$ cat src/rtl/adc_dual_spi_capture_pkg.sv
// rtl/adc_dual_spi_capture_pkg.sv - shared types and frame geometry for the dual ADC capture
package adc_dual_spi_capture_pkg;

  // Sequencer states, in the order they are visited after a restart.
  typedef enum logic [2:0] {
    START     = 3'd0,
    AMP_SHIFT = 3'd1,
    CONV      = 3'd2,
    ADC_FRAME = 3'd3,
    DONE      = 3'd4
  } state_t;

  // Preamp gain word length and the fall count that ends the gain shift.
  localparam int         AMP_BITS  = 8;
  localparam logic [3:0] AMP_LAST  = 4'd8;

  // CONV phase counter: tick 0 raises CONV, tick 2 drops it (one SCK period high).
  localparam logic [1:0] CONV_LAST = 2'd2;

  // ADC frame: 34 SCK cycles, first bit lands in the MSB.
  localparam int         FRAME_LEN  = 34;
  localparam logic [5:0] FRAME_LAST = 6'd34;

  // Sample width and where each channel sits in the finished frame.
  localparam int SAMPLE_W = 14;
  localparam int CH0_MSB  = 30;
  localparam int CH0_LSB  = 17;
  localparam int CH1_MSB  = 14;
  localparam int CH1_LSB  = 1;

endpackage

$ cat src/rtl/adc_dual_spi_capture_tick_div.sv
// rtl/adc_dual_spi_capture_tick_div.sv - SCK half-period tick generator and free-running divided clock
module spi_tick_div #(
  parameter int HALF_DIV = 25
) (
  input  logic clk,
  input  logic rst_n,
  output logic tick,
  output logic clk_out
);

  localparam int             CW   = (HALF_DIV > 1) ? $clog2(HALF_DIV) : 1;
  localparam logic [CW-1:0]  LAST = CW'(HALF_DIV - 1);

  logic [CW-1:0] cnt;

  // A tick marks the last clk of each SCK half-period.
  assign tick = (cnt == LAST);

  // Wrap counter at HALF_DIV-1 and toggle the divided clock on every wrap.
  always_ff @(posedge clk or negedge rst_n) begin
    if (!rst_n) begin
      cnt     <= '0;
      clk_out <= 1'b0;
    end else if (tick) begin
      cnt     <= '0;
      clk_out <= ~clk_out;
    end else begin
      cnt     <= cnt + 1'b1;
    end
  end

endmodule

$ cat src/rtl/adc_dual_spi_capture.sv
// rtl/adc_dual_spi_capture.sv - single-shot SPI master: program preamp gain, convert, capture one dual-channel ADC frame
module adc_dual_spi_capture
  import adc_dual_spi_capture_pkg::*;
#(
  parameter int         HALF_DIV = 25,
  parameter logic [7:0] AMP_GAIN = 8'h11
) (
  input  logic                 clk,
  input  logic                 rst_n,
  input  logic                 enable,
  input  logic                 spi_miso,
  output logic                 spi_sck,
  output logic                 spi_mosi,
  output logic                 amp_cs,
  output logic                 amp_shdn,
  output logic                 adc_conv,
  output logic                 spi_ss_b,
  output logic                 sf_ce0,
  output logic                 fpga_init_b,
  output logic                 dac_cs,
  output logic                 clk_out,
  output logic                 a1,
  output logic                 a2,
  output logic [FRAME_LEN-1:0] adc_data,
  output logic [SAMPLE_W-1:0]  adc_data1,
  output logic [SAMPLE_W-1:0]  adc_data2
);

  logic                 tick;
  state_t               state;
  state_t               state_next;
  logic [AMP_BITS-1:0]  amp_sr;
  logic [3:0]           amp_cnt;
  logic [1:0]           conv_cnt;
  logic [5:0]           adc_clk_count;
  logic                 miso_meta;
  logic                 miso_sync;
  logic [FRAME_LEN-1:0] frame_next;

  // Other devices on the shared bus stay deselected; the preamp is never shut down.
  assign amp_shdn    = 1'b0;
  assign spi_ss_b    = 1'b1;
  assign sf_ce0      = 1'b1;
  assign fpga_init_b = 1'b1;
  assign dac_cs      = 1'b1;

  // Frame contents after the current falling-edge sample is shifted in.
  assign frame_next = {adc_data[FRAME_LEN-2:0], miso_sync};

  spi_tick_div #(
    .HALF_DIV (HALF_DIV)
  ) u_tick_div (
    .clk     (clk),
    .rst_n   (rst_n),
    .tick    (tick),
    .clk_out (clk_out)
  );

  // Bring the ADC data pin into the clk domain; it is sampled half an SCK period after it changes.
  always_ff @(posedge clk or negedge rst_n) begin
    if (!rst_n) begin
      miso_meta <= 1'b0;
      miso_sync <= 1'b0;
    end else begin
      miso_meta <= spi_miso;
      miso_sync <= miso_meta;
    end
  end

  // Sequencer state register.
  always_ff @(posedge clk or negedge rst_n) begin
    if (!rst_n) begin
      state <= START;
    end else begin
      state <= state_next;
    end
  end

  // Next-state: enable forces START immediately; all other moves happen on ticks.
  always_comb begin
    state_next = state;
    if (enable) begin
      state_next = START;
    end else if (tick) begin
      case (state)
        START:     state_next = AMP_SHIFT;
        AMP_SHIFT: if (amp_cnt == AMP_LAST) state_next = CONV;
        CONV:      if (conv_cnt == CONV_LAST) state_next = ADC_FRAME;
        ADC_FRAME: if (spi_sck && (adc_clk_count == FRAME_LAST)) state_next = DONE;
        default:   state_next = state;
      endcase
    end
  end

  // Bus pins, shift registers and counters, all stepped on ticks of the active state.
  always_ff @(posedge clk or negedge rst_n) begin
    if (!rst_n) begin
      spi_sck       <= 1'b0;
      spi_mosi      <= 1'b0;
      amp_cs        <= 1'b1;
      adc_conv      <= 1'b0;
      a1            <= 1'b0;
      a2            <= 1'b0;
      adc_data      <= '0;
      adc_data1     <= '0;
      adc_data2     <= '0;
      amp_sr        <= '0;
      amp_cnt       <= '0;
      conv_cnt      <= '0;
      adc_clk_count <= '0;
    end else if (enable) begin
      // Park the bus; captured results stay visible until the next start.
      spi_sck  <= 1'b0;
      amp_cs   <= 1'b1;
      adc_conv <= 1'b0;
      spi_mosi <= 1'b0;
    end else if (tick) begin
      case (state)
        START: begin
          // Begin a fresh shot: drop old results and present the gain MSB before the first rise.
          spi_sck   <= 1'b0;
          amp_cs    <= 1'b0;
          a1        <= 1'b0;
          a2        <= 1'b0;
          adc_data  <= '0;
          adc_data1 <= '0;
          adc_data2 <= '0;
          spi_mosi  <= AMP_GAIN[AMP_BITS-1];
          amp_sr    <= {AMP_GAIN[AMP_BITS-2:0], 1'b0};
          amp_cnt   <= '0;
        end
        AMP_SHIFT: begin
          if (amp_cnt == AMP_LAST) begin
            // All gain bits clocked: release the preamp before CONV is raised.
            amp_cs   <= 1'b1;
            a1       <= 1'b1;
            spi_mosi <= 1'b0;
            conv_cnt <= '0;
          end else if (!spi_sck) begin
            spi_sck <= 1'b1;
          end else begin
            // Falling edge: the preamp has taken the bit, move to the next one.
            spi_sck  <= 1'b0;
            amp_cnt  <= amp_cnt + 1'b1;
            spi_mosi <= amp_sr[AMP_BITS-1];
            amp_sr   <= {amp_sr[AMP_BITS-2:0], 1'b0};
          end
        end
        CONV: begin
          if (conv_cnt == CONV_LAST) begin
            adc_conv      <= 1'b0;
            adc_clk_count <= '0;
          end else begin
            adc_conv <= 1'b1;
            conv_cnt <= conv_cnt + 1'b1;
          end
        end
        ADC_FRAME: begin
          if (!spi_sck) begin
            spi_sck       <= 1'b1;
            adc_clk_count <= adc_clk_count + 1'b1;
          end else begin
            // Falling edge: sample the ADC, and on the last bit publish both channels.
            spi_sck  <= 1'b0;
            adc_data <= frame_next;
            if (adc_clk_count == FRAME_LAST) begin
              adc_data1 <= frame_next[CH0_MSB:CH0_LSB];
              adc_data2 <= frame_next[CH1_MSB:CH1_LSB];
              a2        <= 1'b1;
            end
          end
        end
        default: begin
          spi_sck  <= 1'b0;
          amp_cs   <= 1'b1;
          adc_conv <= 1'b0;
        end
      endcase
    end
  end

endmodule

$ cat config.mk
export PLATFORM = asap7
export DESIGN_NAME = adc_dual_spi_capture
export DESIGN_NICKNAME = d
export VERILOG_FILES = /design/src/rtl/adc_dual_spi_capture_pkg.sv /design/src/rtl/adc_dual_spi_capture_tick_div.sv /design/src/rtl/adc_dual_spi_capture.sv
export SDC_FILE = /design/constraint.sdc
export NUM_CORES = 1
export LEC_CHECK = 0
export BUFFER_PORTS_ARGS = -buffer_cell BUFx2_ASAP7_75t_R
export CAP_MARGIN = 20
export CORE_ASPECT_RATIO = 1.4
export CORE_MARGIN = 3
export CORE_UTILIZATION = 55
export CORNER = BC
export DETAILED_ROUTE_END_ITERATION = 8
export GPL_ROUTABILITY_DRIVEN = 0
export PLACE_DENSITY = 0.78
export REMOVE_ABC_BUFFERS = 1
export SYNTH_ARGS = -nofsm -noshare
export SYNTH_HDL_FRONTEND = slang
export SYNTH_HIERARCHICAL = 1
export SYNTH_MINIMUM_KEEP_SIZE = 0
export SYNTH_SLANG_ARGS = --single-unit
$ cat constraint.sdc
# times in ps, capacitances in fF
create_clock -name clk -period 310 [get_ports clk]
set_input_delay 31 -clock clk [delete_from_list [all_inputs] [get_ports clk]]
set_output_delay 31 -clock clk [all_outputs]
set_load 2 [all_outputs]
==> results of run 1 <==
-- registers in the layout (all words and copies together) (netlist names), 2 cells and up --
name,count
state,3
adc_data,34
amp_cnt,4
adc_clk_count,6
u_tick_div/cnt,5
adc_data1,14
conv_cnt,2
amp_sr,7
adc_data2,14
-- layout by cell type (no fill, tap or decap), types with 2 or more instances in the layout --
master       count
NAND2x1         18
OA211x2         11
OA21x2          41
AO21x1          47
INVx3            2
AND4x1           4
BUFx12           3
OAI21x1         37
AND3x1          43
BUFx4            9
BUFx3            7
NOR2x1           9
TIEHIx1        102
OR5x1            5
BUFx2           77
OR3x1           12
AOI211x1         2
INVx1           88
AND5x1           4
OR2x2            3
DFFASRHQNx1     98
BUFx6f           2
AND2x2           8
AND2x4           2
AOI21x1          5
XNOR2x2          2
-- worst paths after layout --
kind	end	slack (ps)	cells after the start
worst max register to register	adc_data1[0]	28	6
worst max-delay path	adc_data1[0]	28	6
max in group asynchronous	adc_data2[7]	226	3
min in group asynchronous	adc_data[9]	8	2
worst min register to register	miso_sync	33	1
worst min-delay path	spi_mosi	3	3
-- synth_stat cells --
master / instances / area share [%]
AND2x2: 8 / 0.98
AND2x4: 2 / 0.41
AND3x1: 43 / 5.3
AND4x1: 4 / 0.57
AND4x2: 1 / 0.16
AND5x1: 4 / 0.66
AO211x2: 1 / 0.33
AO21x1: 47 / 5.8
AO221x1: 1 / 0.21
AO32x1: 1 / 0.16
AOI211x1: 2 / 0.49
AOI21x1: 5 / 0.82
AOI221x1: 1 / 0.29
BUFx12f: 2 / 0.74
BUFx2: 21 / 2.2
BUFx3: 9 / 1.1
BUFx4f: 1 / 0.16
BUFx6f: 3 / 0.62
DFFASRHQNx1: 98 / 52
INVx1: 88 / 5.4
INVx2: 1 / 0.082
INVx3: 1 / 0.10
NAND2x1: 18 / 2.2
NOR2x1: 9 / 1.1
OA211x2: 11 / 1.8
OA21x2: 41 / 5.9
OA31x2: 1 / 0.31
OAI21x1: 37 / 6.1
OR2x2: 3 / 0.37
OR3x1: 12 / 1.5
OR4x1: 1 / 0.14
OR4x2: 1 / 0.16
OR5x1: 5 / 0.82
TIEHIx1: 2 / 0.12
TIELOx1: 1 / 0.062
XNOR2x2: 2 / 0.45
XOR2x2: 1 / 0.23
-- cells by family after synthesis --
group / synth area share, %
other: 0.185
AOI/OAI and AO/OA: 22.1
and+or+nand+nor: 14.4
xor gates and xnor gates: 0.677
DFF: 52.2
buffers and inverters: 10.4
-- critical path, stage by stage (launching register included) --
cell and delay, ps:
DFFASRHQNx1 61, NOR2x1 15, AND4x2 40, AND3x1 26
OA211x2 22, BUFx6f 23, OA21x2 33
-- final cells by class --
type,instances,area (um2),area share (%)
Clock buffer,13,1.79,2.14
Clock inverter,3,0.496,0.592
Inverter,90,3.98,4.76
Multi-Input combinational cell,262,26.4,31.6
Sequential cell,98,37.1,44.4
Tap cell,96,2.80,3.34
Tie cell,103,4.51,5.38
Timing Repair Buffer,86,6.52,7.79
-- routing by layer --
metal | global-route usage [%] | part of all wire, % | up-vias | wire length [um]
M1 | - | - | 1825 | -
M2 | 11.9 | 34 | 2715 | 496
M3 | 12.3 | 53 | 292 | 773
M4 | 2.20 | 9.6 | 55 | 139
M5 | 1.38 | 2.4 | 0 | 35
M6 | 0 | 0 | 0 | 0
M7 | 0 | 0 | - | 0
-- metrics by stage --
stage	total power, mW	hold slack, ps
final	0.724	2.85
after global routing	0.747	0.461
after global placement	0.410	31.4
after detailed placement	0.411	32.0
after floorplan	0.385	5.21
after CTS	0.726	0.977
-- power by group through the flow --
stage          clock [mW]  combinational (mW)  sequential (mW)
2_1_floorplan           0              0.0572            0.328
3_3_place_gp            0              0.0818            0.328
3_5_place_dp            0              0.0825            0.329
4_1_cts             0.323              0.0838            0.319
5_1_grt             0.339              0.0897            0.319
6_report            0.320              0.0852            0.319
==> flow_metrics.py, run 1 <==
metrics = {
    "floorplan": {
        "die-height_um": 19.5,
        "die_area_um2": 304,
        "io-pin-count": 78,
        "die_width_um": 15.6,
        "coreArea_um2": 124,
        "row_count": 48,
        "initial_core_util_pct": 57.4,
    },
    "clocking": {
        "clk_pin_slew_worst_paths_ps": 22,
        "ctsLongestPathBuffers": 2,
        "cts_buffers": 9,
        "postCtsSetupBuffers": 0,
        "clkSinkCount": 98,
        "htree_num_levels": 3,
        "clk_latency_ps": 50,
        "cts_resized": 0,
        "hold_buffers": 4,
        "cts_tree": "built",
        "cts_root_buffer": "BUFx4",
    },
    "timing": {
        "rsz0062_at_grt": "no",
        "finalCriticalPeriod_ps": 282,
        "finalWorstSetupSlack_ps": 27.6,
        "max_slew_margin_pct": 50.1,
        "final-setup-viol-count": 0,
        "drv_slew": 0,
        "fin_skew_ps": 3.87,
        "finalSetupTns_ps": 0,
        "tightest_slew_ps": 160,
        "clock.fmax_mhz": 3540,
        "finalHoldViolCount": 0,
        "finalCritPeriodShare_pct": 91.1,
    },
    "placement": {
        "dp_slack_ps": 62.8,
        "place_hpwl_um": 1090,
        "port_buffers": 72,
        "place_inst": 730,
        "dpl-instance-area_um2": 81.0,
    },
    "drt": {
        "firstDrtPassIters": 4,
        "wl_per_cell_um": 1.92,
        "via_per_inst": 6.51,
        "via_count": 4887,
        "drt-initial-drc-count": 87,
        "antenna_left": 0,
        "drc": 0,
        "routed_wl_um": 1450,
    },
    "min_path": {
        "hold_path.class": "input pin to flip-flop",
        "hold_start": "enable",
    },
    "layout": {
        "final_area_um2": 83.7,
        "drive_gt1_share_pct": 26.9,
        "finalNetCount": 654,
        "syn_to_final_growth_pct": 17.7,
        "final_util_pct": 67.6,
        "antenna_cells": 0,
        "final_cells": 751,
        "nFillCells": 622,
    },
    "global_route": {
        "grt_pass1_vias": 4542,
        "grt_first_pass_wirelength_um": 2300,
        "grt_max_degree": 58,
        "overflow": 0,
        "track_usage_pct": 5.75,
    },
    "worst_setup_path": {
        "cp.arrival_ps": 319,
        "cp.required_ps": 347,
        "crit_path_max_fanout": 57,
        "endpoint_kind": "flip-flop",
        "startpoint": "u_tick_div/cnt[3]",
        "r2r-start": "u_tick_div/cnt[3]",
        "worstSetupPathType": "flip-flop to flip-flop",
        "start_kind": "flip-flop",
    },
    "power": {
        "internal_power_mw": 0.501,
        "power.net_switching_mw": 0.223,
        "clock_power_share_pct": 44.2,
        "comb_power_share_pct": 11.8,
        "p_leak_nw": 39.4,
        "p_seq_share_pct": 44.0,
        "swShare_pct": 30.8,
        "p_per_area_nw_per_um2": 8650,
        "peakVddDrop_v": 0.00351,
    },
    "logic_synthesis": {
        "synth-seq-cells": 98,
        "synthCells": 489,
        "ys_types": 37,
        "synth-seq-area-share_pct": 52.2,
        "ys_warn_count": 33,
        "netlist_area_um2": 71.1,
        "synth.avg_cell_area_um2": 0.145,
    },
    "status": {
        "status": "finished clean",
    },
    "flow_run": {
        "maxCapViolCount": 0,
    },
}
Power figures use the tool's default switching activity.
==> inputs of run 2 (changes only) <==
--- a/config.mk
+++ b/config.mk
@@ -13,6 +13,7 @@
 export CORNER = BC
 export DETAILED_ROUTE_END_ITERATION = 8
 export GPL_ROUTABILITY_DRIVEN = 0
+export HOLD_SLACK_MARGIN = 10.0
 export PLACE_DENSITY = 0.78
 export REMOVE_ABC_BUFFERS = 1
 export SYNTH_ARGS = -nofsm -noshare
==> run 2 against run 1 <==
Compared with the run above:
- via count up 1.4%
- global-route usage hardly changed
- utilization rose by 0.18 points
- combinational power rose by 2%
- non-clock buffer count rose by 3
- largest cell class unchanged
- highest routed layer unchanged
==> flow_metrics.py, run 2 (same netlist as run 1, synthesis figures left out) <==
metrics = {
    "drt": {
        "routed_wl_um": 1460,
        "wl_per_cell_um": 1.94,
        "drc": 0,
        "drt-initial-drc-count": 93,
        "via_per_inst": 6.57,
        "firstDrtPassIters": 4,
        "via_count": 4953,
        "antenna_left": 0,
    },
    "layout": {
        "final_cells": 754,
        "finalNetCount": 657,
        "layout_commonest_cell": "TIEHIx1",
        "largest-register": "adc_data",
        "reg.largest.list": "adc_data (34), adc_data1 (14), adc_data2 (14)",
        "nFillCells": 625,
        "syn_to_final_growth_pct": 18.0,
        "final_cell_mix": "TIEHIx1, DFFASRHQNx1, INVx1",
        "final_area_um2": 83.9,
        "seqCellArea_um2": 37.1,
        "drive_gt1_share_pct": 27.2,
        "largest_reg_flops": 34,
        "antenna_cells": 0,
        "final_util_pct": 67.7,
        "multi_input_area_um2": 26.4,
    },
    "floorplan": {
        "die-height_um": 19.5,
        "initial_core_util_pct": 57.4,
        "coreArea_um2": 124,
        "die_width_um": 15.6,
        "io-pin-count": 78,
        "row_count": 48,
        "die_area_um2": 304,
    },
    "worst_setup_path": {
        "r2r-start": "u_tick_div/cnt[3]",
        "max_stage_delay_ps": 61,
        "worstSetupPathType": "flip-flop to flip-flop",
        "start_kind": "flip-flop",
        "reg2reg_to": "adc_data1[0]",
        "crit_buf_inv": 1,
        "reg2reg_depth": 6,
        "cp_cell_sequence": "NOR2x1, AND4x2, AND3x1, OA211x2, BUFx6f, OA21x2",
        "crit_family": "simple AND/OR/NAND/NOR gates",
        "cp.required_ps": 347,
        "crit_path_max_fanout": 57,
        "cp.arrival_ps": 328,
        "endpoint_kind": "flip-flop",
        "worst_path_max_delay_cell": "DFFASRHQNx1",
        "rrSetupSlack_ps": 18,
    },
    "min_path": {
        "hold_start": "spi_miso",
        "hold_end": "miso_meta",
        "hold_path.class": "input pin to flip-flop",
        "worstHoldPathCells": 4,
    },
    "timing": {
        "tightest_slew_ps": 187,
        "rsz0062_at_grt": "no",
        "fin_skew_ps": 3.94,
        "drv_slew": 0,
        "final-setup-viol-count": 0,
        "clock.fmax_mhz": 3430,
        "finalCritPeriodShare_pct": 94.1,
        "finalHoldViolCount": 0,
        "max_slew_margin_pct": 41.6,
        "finalCriticalPeriod_ps": 292,
    },
    "global_route": {
        "overflow": 0,
        "track_usage_pct": 5.78,
        "grt_first_pass_wirelength_um": 2320,
        "grt_max_degree": 58,
        "grt_pass1_vias": 4576,
    },
    "power": {
        "p_leak_nw": 39.5,
        "p_per_area_nw_per_um2": 8650,
        "peakVddDrop_v": 0.00352,
    },
    "clocking": {
        "postCtsSetupBuffers": 0,
        "clk_latency_ps": 50,
        "clk_pin_slew_worst_paths_ps": 22,
        "cts_buffers": 9,
        "cts_root_buffer": "BUFx4",
        "cts_tree": "built",
        "clkSinkCount": 98,
        "ctsLongestPathBuffers": 2,
        "htree_num_levels": 3,
    },
    "flow_run": {
        "maxCapViolCount": 0,
    },
    "placement": {
        "port_buffers": 72,
        "place_inst": 730,
        "place_hpwl_um": 1090,
        "dpl-instance-area_um2": 81.0,
    },
    "status": {
        "status": "finished clean",
    },
}
-- run 2: how the worst max path moves through the flow --
| stage | cells after the start | slack, ps | start | end |
|---|---|---|---|---|
| 6_report | 6 | 18 | u_tick_div/cnt[3] | adc_data1[0] |
| 5_1_grt | 6 | 47 | u_tick_div/cnt[3] | adc_data1[9] |
| 3_3_place_gp | 6 | 63 | u_tick_div/cnt[3] | adc_data1[0] |
| 3_5_place_dp | 6 | 63 | u_tick_div/cnt[3] | adc_data1[12] |
| 2_1_floorplan | 4 | -51 | state[2] | a2 |
| 4_1_cts | 6 | 60 | u_tick_div/cnt[3] | adc_data1[12] |
-- run 2: cell type report --
class	count	share of cell area, %
clock buffer	13	2.14
clock inverter	3	0.591
inverter	90	4.74
multi-input combinational	262	31.5
sequential	98	44.3
tap	96	3.34
tie	103	5.37
timing repair buffer	89	8.03
-- run 2: repair_timing --
item / CTS / global route
hold buffers: 8 / 0
resized for setup: 0 / 0
endpoints found under the hold margin: 30 / 0
-- run 2: metrics by stage --
step	setup slack (ps)	total power, mW	setup TNS, ps	hold WS [ps]
finish	18.3	0.725	0	13.3
global placement	63.2	0.410	0	31.4
CTS	59.5	0.727	0	12.8
global route	47.1	0.748	0	10.9
floorplan	-50.6	0.385	-1468	5.21
detailed placement	62.8	0.411	0	32.0
-- run 2: tightest hold or removal path, stage by stage --
cell and delay (ps):
BUFx2 10, BUFx2 12, BUFx2 12, BUFx2 12
-- run 2: metal layers --
layer | vias to the layer above | track usage (%) | wire (um)
M7 | - | 0 | 0
M6 | 0 | 0 | 0
M5 | 0 | 1.38 | 35
M4 | 58 | 2.20 | 144
M3 | 322 | 12.4 | 779
M2 | 2742 | 12.0 | 500
M1 | 1831 | - | -
-- run 2: power by group --
group	switching (mW)	internal [mW]	leakage, nW	total (mW)
Sequential	0.00371	0.315	10.6	0.319
Clock	0.164	0.157	1.75	0.320
Combinational	0.0557	0.0309	27.1	0.0867
Total	0.223	0.502	39.5	0.725
==> inputs of run 3 (changes only) <==
==> constraint.sdc (replaced) <==
# times in ps, capacitances in fF
create_clock -name clk -period 370 [get_ports clk]
set_input_delay 37 -clock clk [delete_from_list [all_inputs] [get_ports clk]]
set_output_delay 37 -clock clk [all_outputs]
set_load 2 [all_outputs]
==> run 3 against run 2 <==
Compared with the run above:
- combinational power shrank 20%
- clock skew grew 0.16 ps
- non-clock buffer count shrank 6
- first-iteration DRC count shrank 1.1%
- utilization shrank 0.64 points
- worst setup slack gained 69 ps
- total power shrank 21%
- final cell count shrank 0.80%
- clock power shrank 26%
==> flow_metrics.py, run 3 (same netlist as run 1, synthesis figures left out) <==
metrics = {
    "power": {
        "comb_power_share_pct": 12.0,
        "p_seq_share_pct": 46.5,
        "p_leak_nw": 38.8,
        "p_per_area_nw_per_um2": 6910,
        "power.net_switching_mw": 0.188,
        "internal_power_mw": 0.387,
        "peakVddDrop_v": 0.00228,
        "swShare_pct": 32.7,
        "clock_power_share_pct": 41.5,
    },
    "global_route": {
        "track_usage_pct": 5.67,
        "grt_first_pass_wirelength_um": 2290,
        "grt_max_degree": 57,
        "grt_pass1_vias": 4491,
        "overflow": 0,
    },
    "worst_setup_path": {
        "cp_cell_sequence": "NOR2x1, AND4x2, AND3x1, OA211x2, BUFx3, OA21x2",
        "max_stage_delay_ps": 60,
        "endpoint_kind": "flip-flop",
        "reg2reg_depth": 6,
        "cp.arrival_ps": 319,
        "start_kind": "flip-flop",
        "worstSetupPathType": "flip-flop to flip-flop",
        "crit_path_max_fanout": 23,
        "r2r-start": "u_tick_div/cnt[3]",
        "crit_family": "simple AND/OR/NAND/NOR gates",
        "worst_path_max_delay_cell": "DFFASRHQNx1",
        "rrSetupSlack_ps": 88,
        "cp.required_ps": 407,
        "crit_buf_inv": 1,
        "reg2reg_to": "adc_data2[13]",
    },
    "timing": {
        "clock.fmax_mhz": 3540,
        "finalCritPeriodShare_pct": 76.3,
        "fin_skew_ps": 4.10,
        "drv_slew": 0,
        "whs_ps": 15.4,
        "finalSetupTns_ps": 0,
        "tightest_slew_ps": 197,
        "finalWorstSetupSlack_ps": 87.6,
        "finalHoldViolCount": 0,
        "final-setup-viol-count": 0,
        "max_slew_margin_pct": 38.6,
        "rsz0062_at_grt": "no",
        "finalCriticalPeriod_ps": 282,
    },
    "floorplan": {
        "row_count": 48,
        "die_area_um2": 304,
        "initial_core_util_pct": 57.4,
        "die-height_um": 19.5,
        "die_width_um": 15.6,
        "coreArea_um2": 124,
        "io-pin-count": 78,
    },
    "layout": {
        "largest-register": "adc_data",
        "drive_gt1_share_pct": 26.5,
        "syn_to_final_growth_pct": 16.9,
        "final_area_um2": 83.1,
        "final_cells": 748,
        "finalNetCount": 651,
        "layout_commonest_cell": "TIEHIx1",
        "reg.largest.list": "adc_data (34), adc_data1 (14), adc_data2 (14)",
        "nFillCells": 669,
        "antenna_cells": 0,
        "largest_reg_flops": 34,
        "final_cell_mix": "TIEHIx1, DFFASRHQNx1, INVx1",
    },
    "clocking": {
        "htree_num_levels": 3,
        "clk_pin_slew_worst_paths_ps": 22,
        "cts_tree": "built",
        "clk_latency_ps": 50,
        "clkSinkCount": 98,
        "cts_root_buffer": "BUFx4",
        "cts_buffers": 9,
        "ctsLongestPathBuffers": 2,
    },
    "drt": {
        "routed_wl_um": 1450,
        "wl_per_cell_um": 1.94,
        "firstDrtPassIters": 4,
        "antenna_left": 0,
        "drc": 0,
        "drt-initial-drc-count": 92,
        "via_count": 4881,
        "via_per_inst": 6.53,
    },
    "placement": {
        "dpl-instance-area_um2": 80.8,
        "place_hpwl_um": 1090,
        "dp_slack_ps": 96.3,
        "place_inst": 727,
        "port_buffers": 72,
    },
    "flow_run": {
        "maxCapViolCount": 0,
    },
    "status": {
        "status": "finished clean",
    },
    "min_path": {
        "hold_path.class": "input pin to async pin",
    },
}
run 3: cell count changes in the layout (fill, tap and decap cells not counted):
| cell | before | now |
|---|---|---|
| BUFx12 | 3 | 1 |
| BUFx3 | 7 | 4 |
| BUFx2 | 80 | 78 |
| INVx4 | 0 | 1 |
run 3: cell type report:
cell class | count | area, um2 | area share, %
inverter | 90 | 3.98 | 4.79
clock buffer | 12 | 1.40 | 1.68
timing repair buffer | 83 | 6.25 | 7.52
clock inverter | 4 | 0.583 | 0.702
tap | 96 | 2.80 | 3.37
multi-input combinational | 262 | 26.4 | 31.8
tie | 103 | 4.51 | 5.42
sequential | 98 | 37.1 | 44.7
run 3: layer usage:
metal,vias to the layer above,routed length (um),global-route usage (%)
M1,1819,-,-
M2,2706,500,11.5
M3,303,775,12.3
M4,53,125,1.94
M5,0,52,1.73
M6,0,0,0
M7,-,0,0
run 3: worst max-delay path by stage:
| stage | depth (start not counted) | slack (ps) | end | startpoint |
|---|---|---|---|---|
| finish | 6 | 88 | adc_data2[13] | u_tick_div/cnt[3] |
| global placement | 6 | 101 | adc_data1[9] | u_tick_div/cnt[3] |
| CTS | 6 | 92 | adc_data2[13] | u_tick_div/cnt[3] |
| detailed placement | 6 | 96 | adc_data1[4] | u_tick_div/cnt[3] |
| floorplan | 4 | 9 | a2 | state[2] |
| global route | 6 | 83 | adc_data2[13] | u_tick_div/cnt[3] |
run 3: worst reg2reg max path, delay by kind of cell, from the launching register on:
kind / cells / stage delay [ps]
flip-flops: 1 / 60
buffers and inverters: 1 / 42
AO/OA/AOI/OAI: 2 / 82
AND/OR/NAND/NOR: 3 / 85
run 3: what timing repair did:
action,CTS,global route
endpoints found under the hold margin,3,0
hold buffers,5,0
resized for setup,0,0
setup buffers,0,0
run 3: power by group through the flow:
stage	combinational, mW	sequential [mW]	clock [mW]
finish	0.0692	0.267	0.238
global route	0.0739	0.267	0.251
CTS	0.0695	0.267	0.240
detailed placement	0.0682	0.275	0
global placement	0.0675	0.275	0
floorplan	0.0479	0.275	0
run 3: through the flow:
stage	total power [mW]	util (%)
after floorplan	0.323	-
after global placement	0.343	65.2
after detailed placement	0.344	65.2
after CTS	0.577	67.1
after global routing	0.592	67.1
final	0.575	67.1
